### src/rtl/datapath_param.sv
`default_nettype none
// ============================================================================
// datapath_param
// Parametrised RISC datapath: register file, A/B/C operands, shifter, ALU,
// status register and an iterative shift-add multiplier (start/busy/done).
// Revision: 1.0
// ============================================================================
module datapath_param #(
  parameter int W     = 16,
  parameter int NREGS = 8,
  parameter int PCW   = 9
) (
  input  logic                     clk,
  input  logic                     reset,
  input  logic                     write,
  input  logic [$clog2(NREGS)-1:0] writenum,
  input  logic [$clog2(NREGS)-1:0] readnum,
  input  logic [1:0]               vsel,
  input  logic                     loada,
  input  logic                     loadb,
  input  logic                     loadc,
  input  logic                     loads,
  input  logic                     asel,
  input  logic                     bsel,
  input  logic [1:0]               shift,
  input  logic [2:0]               aluop,
  input  logic                     start,
  input  logic [W-1:0]             mdata,
  input  logic [W-1:0]             sximm8,
  input  logic [W-1:0]             sximm5,
  input  logic [PCW-1:0]           pc,
  output logic [W-1:0]             datapath_out,
  output logic [2:0]               flags,
  output logic                     busy,
  output logic                     done
);

  localparam int CW = $clog2(W);

  typedef enum logic [0:0] {ST_IDLE = 1'b0, ST_MUL = 1'b1} state_t;

  state_t          state_q, state_d;
  logic [W-1:0]    regs [NREGS];
  logic [W-1:0]    a_q, b_q, c_q;
  logic [2:0]      flags_q;
  logic            done_q;
  logic [2*W-1:0]  mcand_q, acc_q, acc_next;
  logic [W-1:0]    mplier_q;
  logic [CW-1:0]   cnt_q;

  logic [W-1:0]    read_data, write_data, pc_ext;
  logic [W-1:0]    b_shift, ain, bin, alu_res, mul_res;
  logic            alu_v;
  logic [2:0]      alu_flags, mul_flags;
  logic            mul_accept, mul_last;

  assign busy         = (state_q == ST_MUL);
  assign done         = done_q;
  assign datapath_out = c_q;
  assign flags        = flags_q;

  assign read_data = regs[readnum];
  assign pc_ext    = W'(pc);

  always_comb begin
    write_data = c_q;
    case (vsel)
      2'b01:   write_data = pc_ext;
      2'b10:   write_data = mdata;
      2'b11:   write_data = sximm8;
      default: write_data = c_q;
    endcase
  end

  always_comb begin
    b_shift = b_q;
    case (shift)
      2'b01:   b_shift = {b_q[W-2:0], 1'b0};
      2'b10:   b_shift = {1'b0, b_q[W-1:1]};
      2'b11:   b_shift = {b_q[W-1], b_q[W-1:1]};
      default: b_shift = b_q;
    endcase
  end

  assign ain = asel ? '0 : a_q;
  assign bin = bsel ? sximm5 : b_shift;

  // MUL without an accepted start, and the reserved codes, behave as ADD
  always_comb begin
    alu_res = ain + bin;
    alu_v   = (ain[W-1] == bin[W-1]) && (alu_res[W-1] != ain[W-1]);
    case (aluop)
      3'b001: begin
        alu_res = ain - bin;
        alu_v   = (ain[W-1] != bin[W-1]) && (alu_res[W-1] != ain[W-1]);
      end
      3'b010: begin
        alu_res = ain & bin;
        alu_v   = 1'b0;
      end
      3'b011: begin
        alu_res = ~bin;
        alu_v   = 1'b0;
      end
      default: begin
        alu_res = ain + bin;
        alu_v   = (ain[W-1] == bin[W-1]) && (alu_res[W-1] != ain[W-1]);
      end
    endcase
  end

  assign alu_flags = {alu_v, alu_res[W-1], (alu_res == '0)};

  // Final iteration folds into the completion edge, so the result is taken
  // from the next-accumulator value rather than the registered one.
  assign acc_next  = acc_q + (mplier_q[0] ? mcand_q : '0);
  assign mul_res   = acc_next[W-1:0];
  assign mul_flags = {(|acc_next[2*W-1:W]), mul_res[W-1], (mul_res == '0)};

  assign mul_accept = start && (aluop == 3'b100) && (state_q == ST_IDLE);
  assign mul_last   = (state_q == ST_MUL) && (cnt_q == CW'(W - 1));

  always_ff @(posedge clk) begin
    if (reset) state_q <= ST_IDLE;
    else       state_q <= state_d;
  end

  always_comb begin
    state_d = state_q;
    case (state_q)
      ST_IDLE: if (mul_accept) state_d = ST_MUL;
      ST_MUL:  if (mul_last)   state_d = ST_IDLE;
      default: state_d = ST_IDLE;
    endcase
  end

  always_ff @(posedge clk) begin
    if (reset) begin
      for (int i = 0; i < NREGS; i++) regs[i] <= '0;
    end else if (write) begin
      regs[writenum] <= write_data;
    end
  end

  always_ff @(posedge clk) begin
    if (reset) begin
      a_q     <= '0;
      b_q     <= '0;
      c_q     <= '0;
      flags_q <= '0;
      done_q  <= 1'b0;
    end else begin
      done_q <= mul_last;
      if (!busy) begin
        if (loada) a_q     <= read_data;
        if (loadb) b_q     <= read_data;
        if (loadc) c_q     <= alu_res;
        if (loads) flags_q <= alu_flags;
      end else if (mul_last) begin
        c_q     <= mul_res;
        flags_q <= mul_flags;
      end
    end
  end

  always_ff @(posedge clk) begin
    if (reset) begin
      mcand_q  <= '0;
      mplier_q <= '0;
      acc_q    <= '0;
      cnt_q    <= '0;
    end else if (mul_accept) begin
      mcand_q  <= {{W{1'b0}}, ain};
      mplier_q <= bin;
      acc_q    <= '0;
      cnt_q    <= '0;
    end else if (busy) begin
      mcand_q  <= {mcand_q[2*W-2:0], 1'b0};
      mplier_q <= {1'b0, mplier_q[W-1:1]};
      acc_q    <= acc_next;
      cnt_q    <= cnt_q + 1'b1;
    end
  end

endmodule
`default_nettype wire
### config.mk
export PLATFORM = asap7
export DESIGN_NAME = datapath_param
export DESIGN_NICKNAME = d
export VERILOG_FILES = /design/src/rtl/datapath_param.sv
export SDC_FILE = /design/constraint.sdc
export NUM_CORES = 1
export LEC_CHECK = 0
export BUFFER_PORTS_ARGS = -buffer_cell BUFx4_ASAP7_75t_R
export CAP_MARGIN = 10
export CORE_MARGIN = 3
export CORE_UTILIZATION = 25
export CORNER = WC
export CTS_CLUSTER_SIZE = 12
export DETAILED_ROUTE_END_ITERATION = 10
export HOLD_SLACK_MARGIN = 10.0
export PLACE_DENSITY = 0.48
export SLEW_MARGIN = 5
export SYNTH_ARGS = -nofsm -noshare
export SYNTH_HDL_FRONTEND = slang
export SYNTH_SLANG_ARGS = --single-unit
### constraint.sdc
# times in ps, capacitances in fF
create_clock -name clk -period 2370 [get_ports clk]
set_input_delay 118.5 -clock clk [delete_from_list [all_inputs] [get_ports clk]]
set_output_delay 118.5 -clock clk [all_outputs]
set_load 1 [all_outputs]
==> flow_summary.ini, run 1 <==
[synth]
avgSynthCellArea_sq_um = 0.118
ys_types = 47
async_flop_share_pct = 0
yosysWarnings = 1
synth-main-ff-cell = DFFHQNx1
ys_seq_area_share_pct = 25.5
synthesis.area_sq_um = 303
synth_cells = 2562
synth_nets = 2645
synth-seq-cells = 265

[power_and_ir_drop]
switching_power_uw = 81.8
ir_drop_v = 0.000484
p_seq_share_pct = 41.2
p_int_uw = 198
pwr-share-comb_pct = 22.2
power_switching_share_pct = 28.9
pwr-share-clk_pct = 36.6
power.density_nw_per_um2 = 902
leakagePower_uw = 3.96

[setup_path]
max_stage_delay_ps = 177
cp.arrival_ps = 1027
slowest_stage = DFFHQNx3
critPathMaxFanout = 34
path_common_cell = AND5x1
cp.required_ps = 2503
start_kind = flip-flop
worst_r2r_path_depth = 12
worst-setup-path-type = flip-flop to flip-flop
cp_cell_sequence = INVx1 > BUFx2 > AND5x1 > NOR3x1 > OR4x1 > OA211x2 > OA21x2 > XOR2x2 > AND5x1 > AND5x1 > NAND2x1 > AO32x1
worst_setup_path_end_kind = flip-flop

[clocking]
cts_setup_buffers = 0
cts_tree = done
htree_num_levels = 1
cts.sinks = 265
cts_resized = 0
cts-root-buf = BUFx8
cts_inserted_buffers = 26
ctsHoldBuffers = 0
clk_path_buf_depth = 3
clk_latency_ps = 150
path_clk_slew_ps = 21

[detailed_routing]
vias = 22100
routed_wl_microns = 8340
avgRoutedWirePerCell_microns = 3.00
ant_nets = 0
drt_iter0_drc = 589
vias_per_cell = 7.93
drcViolationCount = 0
dr.pass1.iters = 4

[sta]
worstMarginPinSlew_ps = 258
drv_slew = 0
clock_skew_ps = 20.5
hold_violations = 0
finalCritPeriodShare_pct = 37.7
tns_ps = 0
fmax_ghz = 1.12
final-setup-viol-count = 0
rsz0062_at_grt = false
relSlewSlack_pct = 19.5
fin_crit_ps = 894

[floorplanning]
io_pins = 101
die_w_microns = 40.8
dieArea_sq_um = 1660
start_util_pct = 25.4
core_area_sq_um = 1190
dieHeight_microns = 40.8
rows = 127

[final_layout]
final_layout_size_suffix_gt1_share_pct = 34.8
diodes = 0
fin_area_sq_um = 314
final_util_pct = 26.4
final_cell_mix = DFFHQNx1 (263), INVx1 (257), NAND2x1 (203)
filler_cell_count = 5356
nNetsFinal = 2538
area_delta_synth_final_pct = 3.76
layout_commonest_cell = DFFHQNx1

[global_routing]
grtUsageTotal_pct = 5.74
first_global_vias = 19000
grt_pass1_wl_microns = 12000
grt_max_degree = 82
grt.overflow.total = 0

[run_status]
outcome = complete, no violations

[place]
portBuffers = 100
hpwl_microns = 6100
place_area_sq_um = 305
gp_congestion = 0.593

[min_path]
hp-class = primary input to flip-flop
holdPathStages = 3

[flow_run]
max_cap_violations = 0
cells by family after synthesis:
| kind of cell | count (synthesis) | synth area share [%] |
|---|---|---|
| AND/OR/NAND/NOR | 836 | 25.2 |
| AO/OA/AOI/OAI | 814 | 32.6 |
| flip-flops | 265 | 25.5 |
| adder cells (fa/ha/maj) | 39 | 1.76 |
| buffers and inverters | 520 | 10.3 |
| XOR/XNOR | 88 | 4.67 |
flip-flops by register name, indices dropped and copies added (netlist names):
name          flops
done              1
mplier_q         16
flags             3
datapath_out     16
busy              1
cnt_q             4
acc_q            32
mcand_q          32
a_q              16
regs            128
b_q              16
power groups by stage:
| stage | combinational [uW] | clock [uW] | sequential [uW] |
|---|---|---|---|
| 2_1_floorplan | 55.0 | 0 | 117 |
| 3_3_place_gp | 63.2 | 0 | 120 |
| 3_5_place_dp | 63.1 | 0 | 120 |
| 4_1_cts | 63.2 | 106 | 117 |
| 5_1_grt | 65.9 | 110 | 117 |
| 6_report | 63.0 | 104 | 117 |
critical path, delay by kind of cell, from the launching register on:
kind | cells | cell delay, ps
flops | 1 | 176
simple gates | 6 | 331
xor+xnor | 1 | 52
compound gates | 3 | 158
buf+inv | 2 | 148
cell type report:
cell class | instances | area [sq um] | share of cell area (%)
clock buffers | 34 | 8.49 | 2.70
flip-flops and latches | 265 | 77.3 | 24.6
well taps | 318 | 9.27 | 2.95
repair buffers | 123 | 12.2 | 3.89
clock inverters | 2 | 0.875 | 0.279
inverters | 262 | 11.6 | 3.68
multi-input cells | 1777 | 194 | 61.9
per-stage QoR:
stage | std cells | setup WS [ps] | power (uW) | hold WS (ps)
floorplan | 2562 | 1405 | 172 | 80.6
global placement | 2745 | 1413 | 183 | 83.6
detailed placement | 2745 | 1406 | 183 | 84.5
CTS | 2781 | 1480 | 286 | 52.1
global route | 2781 | 1455 | 292 | 51.6
finish | 2781 | 1476 | 283 | 58.9
per-layer routing:
| metal | wire length, microns | track usage [%] | share of wire (%) |
|---|---|---|---|
| M7 | 0 | 0 | 0 |
| M6 | 0 | 0 | 0 |
| M3 | 4050 | 11.7 | 49 |
| M2 | 3560 | 13.5 | 43 |
| M5 | 313 | 1.30 | 3.8 |
| M4 | 418 | 1.12 | 5.0 |
path summary, 6_finish.rpt:
check	from	endpoint	slack, ps
setup / recovery	mplier_q[0]$_SDFFE_PP0P_	flags[2]$_SDFFE_PP0P_	1476
hold / removal	loads	flags[2]$_SDFFE_PP0P_	59
setup reg to reg	mplier_q[0]$_SDFFE_PP0P_	flags[2]$_SDFFE_PP0P_	1476
hold reg to reg	mplier_q[12]$_SDFFE_PP0P_	mplier_q[11]$_SDFFE_PP0P_	76
synthesized netlist by cell type (all sizes together) (4+ instances only):
cell type  number  area (sq um)
MAJ            36          4.72
AO31           21          4.90
AOI21          31          3.62
OR3           165          14.4
AO33            4         0.583
AOI22           6         0.875
DFFHQN        265          77.3
BUF           258          19.6
AND4           23          2.35
NAND3           6         0.962
AO221          10          1.46
AND5           13          1.52
AO22           10          1.31
OR5            15          1.75
OA22            9          1.31
OA31           16          3.50
AND3           64          5.60
NOR2          127          11.2
NOR3           12          1.92
OR4            31          3.16
AOI211         66          11.5
AND2           85          7.44
AOI221          5          1.02
NAND2         204          17.9
OAI21          95          11.1
INV           262          11.5
OR2            91          8.05
OA21          132          13.5
AO21          195          17.1
XOR2           14          2.25
AO32            4         0.467
AO211          15          3.50
OA211         191          22.3
XNOR2          74          11.9
Power figures use the tool's default switching activity.
==> run 2: changes to the inputs <==
--- a/config.mk
+++ b/config.mk
@@ -13,7 +13,7 @@
 export CTS_CLUSTER_SIZE = 12
 export DETAILED_ROUTE_END_ITERATION = 10
 export HOLD_SLACK_MARGIN = 10.0
-export PLACE_DENSITY = 0.48
+export PLACE_DENSITY = 0.49
 export SLEW_MARGIN = 5
 export SYNTH_ARGS = -nofsm -noshare
 export SYNTH_HDL_FRONTEND = slang
==> constraint.sdc (replaced) <==
# times in ps, capacitances in fF
create_clock -name clk -period 770 [get_ports clk]
set_input_delay 38.5 -clock clk [delete_from_list [all_inputs] [get_ports clk]]
set_output_delay 38.5 -clock clk [all_outputs]
set_load 1 [all_outputs]
==> flow_summary.ini, run 2 (synthesized netlist as in run 1, its figures left out) <==
[sta]
relSlewSlack_pct = 16.5
fmax_ghz = 1.30
final-setup-viol-count = 0
worstMarginPinSlew_ps = 267
fin_crit_ps = 768
finalCritPeriodShare_pct = 99.8
rsz0062_at_grt = true
drv_slew = 0
hold_violations = 0
whs_ps = 20.3
clock_skew_ps = 16.3

[final_layout]
reg_top3 = regs x128, acc_q x32, mcand_q x32
final_layout_size_suffix_gt1_share_pct = 38.1
filler_cell_count = 5424
top_register = regs
nNetsFinal = 2669
final_util_pct = 27.2
final_cell_mix = DFFHQNx1 (263), INVx1 (257), NAND2x1 (203)
layout_commonest_cell = DFFHQNx1
largest_reg_flops = 128
area_delta_synth_final_pct = 7.15
diodes = 0

[clocking]
cts_tree = done
clk_latency_ps = 144
clk_path_buf_depth = 3
htree_num_levels = 1
cts.sinks = 265
cts-root-buf = BUFx8
path_clk_slew_ps = 19
cts_inserted_buffers = 26

[place]
hpwl_microns = 6320
gp_congestion = 0.605
portBuffers = 100

[global_routing]
grt_max_degree = 89
grtUsageTotal_pct = 5.80
first_global_vias = 19800
grt_pass1_wl_microns = 12200
grt.overflow.total = 0

[detailed_routing]
drt_iter0_drc = 535
avgRoutedWirePerCell_microns = 2.89
vias = 22700
dr.pass1.iters = 4
vias_per_cell = 7.80
ant_nets = 0
routed_wl_microns = 8420
drcViolationCount = 0

[floorplanning]
io_pins = 101
die_w_microns = 40.8
start_util_pct = 25.4
dieHeight_microns = 40.8
core_area_sq_um = 1190
dieArea_sq_um = 1660
rows = 127

[power_and_ir_drop]
ir_drop_v = 0.00163
power.density_nw_per_um2 = 2690
finalPower_uw = 872
leakagePower_uw = 4.15

[setup_path]
cp.required_ps = 882
max_stage_delay_ps = 93
cp_cell_sequence = NAND2x1 > OA211x2 > OR2x6 > FAx1 > INVx1 > OA31x2 > AND3x1 > OA211x2 > AOI22x1 > AND5x1 > AND4x1 > AND5x1 > AND5x1 > AO32x1
start_kind = flip-flop
critPathMaxFanout = 4
cp.arrival_ps = 880
slowest_stage = DFFHQNx1
worst-setup-path-type = flip-flop to flip-flop
path_common_cell = AND5x1
worst_setup_path_end_kind = flip-flop

[flow_run]
max_cap_violations = 0

[run_status]
outcome = complete, no violations

[min_path]
hp-class = primary input to flip-flop
run 2: worst paths after layout:
kind | from | endpoint | slack [ps] | cells after the start
worst max-delay path | b_q[0]$_SDFFE_PP0P_ | flags[0]$_SDFFE_PP0P_ | 2 | 14
worst min-delay path | sximm8[12] | regs[7][12]$_SDFFCE_PN0P_ | 20 | 3
worst max register to register | b_q[0]$_SDFFE_PP0P_ | flags[0]$_SDFFE_PP0P_ | 2 | 14
worst min register to register | mplier_q[7]$_SDFFE_PP0P_ | mplier_q[6]$_SDFFE_PP0P_ | 83 | 1
run 2: final cells by class:
class	instances	area (sq um)	share of cell area, %
Clock buffer	33	8.46	2.61
Clock inverter	2	0.875	0.270
Inverter	262	11.6	3.56
Multi-Input combinational cell	1777	194	59.9
Sequential cell	265	77.3	23.8
Tap cell	318	9.27	2.86
Timing Repair Buffer	254	22.4	6.91
run 2: worst max-delay path: cells and delay by family, from the launching register on:
family | cells | cell delay (ps)
AOI/OAI and AO/OA | 5 | 220
adders and majority gates | 1 | 61
buffers and inverters | 1 | 37
DFF | 1 | 93
and+or+nand+nor | 7 | 322
run 2: report_power, final:
group / switching, uW / internal [uW] / leakage (uW)
clock network: 132 / 183 / 0.189
logic: 106 / 92.2 / 3.27
registers: 13.1 / 341 / 0.693
total: 252 / 616 / 4.15
run 2: through the flow:
| stage | TNS (ps) | std cells | setup slack, ps | area (sq um) |
|---|---|---|---|---|
| 2_1_floorplan | -152 | 2562 | -62.8 | 304 |
| 3_3_place_gp | -0.237 | 2858 | -0.237 | 314 |
| 3_5_place_dp | 0 | 2858 | 0.372 | 314 |
| 4_1_cts | 0 | 2909 | 1.17 | 324 |
| 5_1_grt | -39.0 | 2911 | -20.6 | 324 |
| 6_report | 0 | 2911 | 1.92 | 324 |
run 2: repair_timing:
item / in CTS / in global routing
setup buffers: 2 / 2
resized for setup: 1 / 4
endpoints found under the hold margin: 74 / 0
pin swaps: 15 / 16
endpoints found under the setup margin: 1 / 5
hold buffers: 14 / 0
run 2: routing by layer:
layer	routed length (microns)	vias up	global-route usage [%]
M1	-	8892	-
M2	3580	12900	13.5
M3	4110	786	11.9
M4	378	145	0.981
M5	362	2	1.53
M6	0	0	0
M7	0	-	0
==> run 3: changes to the inputs <==
--- a/config.mk
+++ b/config.mk
@@ -5,6 +5,7 @@
 export SDC_FILE = /design/constraint.sdc
 export NUM_CORES = 1
 export LEC_CHECK = 0
+export ABC_AREA = 1
 export BUFFER_PORTS_ARGS = -buffer_cell BUFx4_ASAP7_75t_R
 export CAP_MARGIN = 10
 export CORE_MARGIN = 3
==> flow_summary.ini, run 3 <==
[floorplanning]
io_pins = 101
dieHeight_microns = 39.0
core_area_sq_um = 1080
die_w_microns = 39.0
start_util_pct = 25.3
rows = 121
dieArea_sq_um = 1520

[sta]
clock_skew_ps = 17.7
whs_ps = 16.4
fmax_ghz = 1.37
rsz0062_at_grt = false
hold_violations = 0
tns_ps = 0
finalCritPeriodShare_pct = 94.9
final-setup-viol-count = 0
fin_crit_ps = 731
worstMarginPinSlew_ps = 248
relSlewSlack_pct = 22.4
drv_slew = 0

[setup_path]
start_kind = flip-flop
worst-setup-path-type = flip-flop to flip-flop
critPathMaxFanout = 21
cp.required_ps = 891
worst_r2r_startpoint = mplier_q[0]$_SDFFE_PP0P_
worst_r2r_path_depth = 16
cp.arrival_ps = 852
reg2reg_to = flags[2]$_SDFFE_PP0P_
rrSetupSlack_ps = 39
worst_setup_path_end_kind = flip-flop

[detailed_routing]
drt_iter0_drc = 330
ant_nets = 0
vias_per_cell = 7.40
m4WireLength_microns = 536
routed_wl_microns = 7790
dr.pass1.iters = 4
avgRoutedWirePerCell_microns = 2.84
drcViolationCount = 0
wl_m2_microns = 3170
vias = 20300
m3_length_microns = 3810

[flow_run]
max_cap_violations = 0

[synth]
async_flop_share_pct = 0
synth_common_cells = INVx1 (416), DFFHQNx1 (265), AO21x1 (256)
ys_seq_area_share_pct = 28.3
yosysMostFrequentCell = INVx1
synth_cells = 2371
synth-seq-cells = 265
synthesis.area_sq_um = 273
synth_nets = 2454
yosysWarnings = 1
synth-main-ff-cell = DFFHQNx1
yosysTopAreaCell = DFFHQNx1
synth.area.top_cells = DFFHQNx1 (28%), AOI21x1 (8.6%), AO22x1 (8.5%), AO21x1 (8.2%), NOR2x1 (7.1%)
avgSynthCellArea_sq_um = 0.115
synth_top_area_share_pct = 28.3
ys_types = 40

[final_layout]
filler_cell_count = 4871
nNetsFinal = 2510
layout_commonest_cell = INVx1
largest_reg_flops = 128
multi_input_area_sq_um = 165
area_delta_synth_final_pct = 8.10
top_register = regs
final_layout_size_suffix_gt1_share_pct = 20.0
final_cell_mix = INVx1 (413), DFFHQNx1 (263), AO21x1 (255)
final_util_pct = 27.3
diodes = 0
fin_area_sq_um = 295
fin_cells = 2738
reg_top3 = regs x128, acc_q x32, mcand_q x32
ff_latch_area_sq_um = 77.3

[global_routing]
grt.overflow.total = 0
grt_max_degree = 56
grtUsageTotal_pct = 5.96
first_global_vias = 18600
grt_pass1_wl_microns = 11300

[clocking]
clk_path_buf_depth = 3
cts-root-buf = BUFx8
clk_latency_ps = 147
htree_num_levels = 1
cts_tree = done
cts_inserted_buffers = 26
cts_resized = 0
path_clk_slew_ps = 19
cts.sinks = 265

[place]
place_area_sq_um = 283
hpwl_microns = 5960
portBuffers = 100
gp_congestion = 0.585
dp.cells = 2670

[run_status]
outcome = complete, no violations

[min_path]
holdPathStages = 4
hp-start = sximm8[12]
hp-class = primary input to flip-flop
min_to = regs[4][12]$_SDFFCE_PN0P_

[power_and_ir_drop]
ir_drop_v = 0.00152
power.density_nw_per_um2 = 2850
leakagePower_uw = 3.49
run 3: changes by cell type in the layout (fill, tap and decap cells not counted), moves of 83 or more:
cell,delta
AO22x1,+167
AOI21x1,+170
INVx1,+156
NOR2x1,+94
OA211x2,-173
OA21x2,-83
OR3x1,-157
run 3: what timing repair did:
item	in CTS	in global routing
setup buffers	0	0
hold buffers	32	0
setup endpoints to repair	0	0
hold endpoints to repair	167	0
run 3: final cells by class:
cell class | count | area share (%)
inverters | 421 | 6.34
flip-flops and latches | 265 | 26.2
clock inverters | 2 | 0.297
multi-input cells | 1547 | 56.1
clock buffers | 34 | 2.88
well taps | 303 | 3.00
repair buffers | 166 | 5.16
run 3: logic make-up (layout without fill, tap and decap cells):
family / after synthesis / after routing / share of synthesized area [%]
compound gates: 878 / 878 / 36.0
simple gates: 593 / 593 / 20.2
buf+inv: 559 / 623 / 11.0
flops: 265 / 265 / 28.3
xor+xnor: 72 / 72 / 4.23
fa+ha+maj: 4 / 4 / 0.273
run 3: worst max path at each step:
| stage | cells past startpoint | slack, ps | startpoint | end |
|---|---|---|---|---|
| final | 16 | 39 | mplier_q[0]$_SDFFE_PP0P_ | flags[2]$_SDFFE_PP0P_ |
| after floorplan | 18 | 94 | mplier_q[0]$_SDFFE_PP0P_ | flags[2]$_SDFFE_PP0P_ |
| after global placement | 17 | 42 | shift[1] | flags[0]$_SDFFE_PP0P_ |
| after global routing | 16 | 4 | mplier_q[0]$_SDFFE_PP0P_ | flags[2]$_SDFFE_PP0P_ |
| after detailed placement | 17 | 34 | shift[1] | flags[0]$_SDFFE_PP0P_ |
| after CTS | 17 | 43 | mplier_q[0]$_SDFFE_PP0P_ | flags[2]$_SDFFE_PP0P_ |
run 3: worst max-delay path, stage by stage, from the launching register on:
cell	delay (ps)
DFFHQNx3	122
BUFx6f	56
NOR2x1	37
NAND2x1	29
FAx1	60
NAND3x1	41
OAI21x1	41
AOI21x1	38
OAI21x1	44
AOI21x1	27
OAI21x1	30
XOR2x2	52
NAND3x1	26
NOR2x1	26
NAND3x1	24
OAI21x1	19
AOI21x1	19
run 3: stage by stage:
stage	total power [uW]	setup slack, ps
after floorplan	495	94.4
after global placement	532	41.7
after detailed placement	532	33.5
after CTS	847	43.4
after global routing	866	3.74
final	841	38.9
run 3: routing by layer:
metal  part of all wire, %  global-route usage (%)  vias up
M7                       0                       0        -
M1                       -                       -     7900
M5                     3.4                    1.33        0
M3                      49                    12.4      876
M6                       0                       0        0
M2                      41                    13.6    11400
M4                     6.9                    1.40      131
run 3: where the power goes:
group	switching (uW)	internal (uW)	total, uW
clock	133	184	317
combinational	109	69.3	181
sequential	7.01	336	344
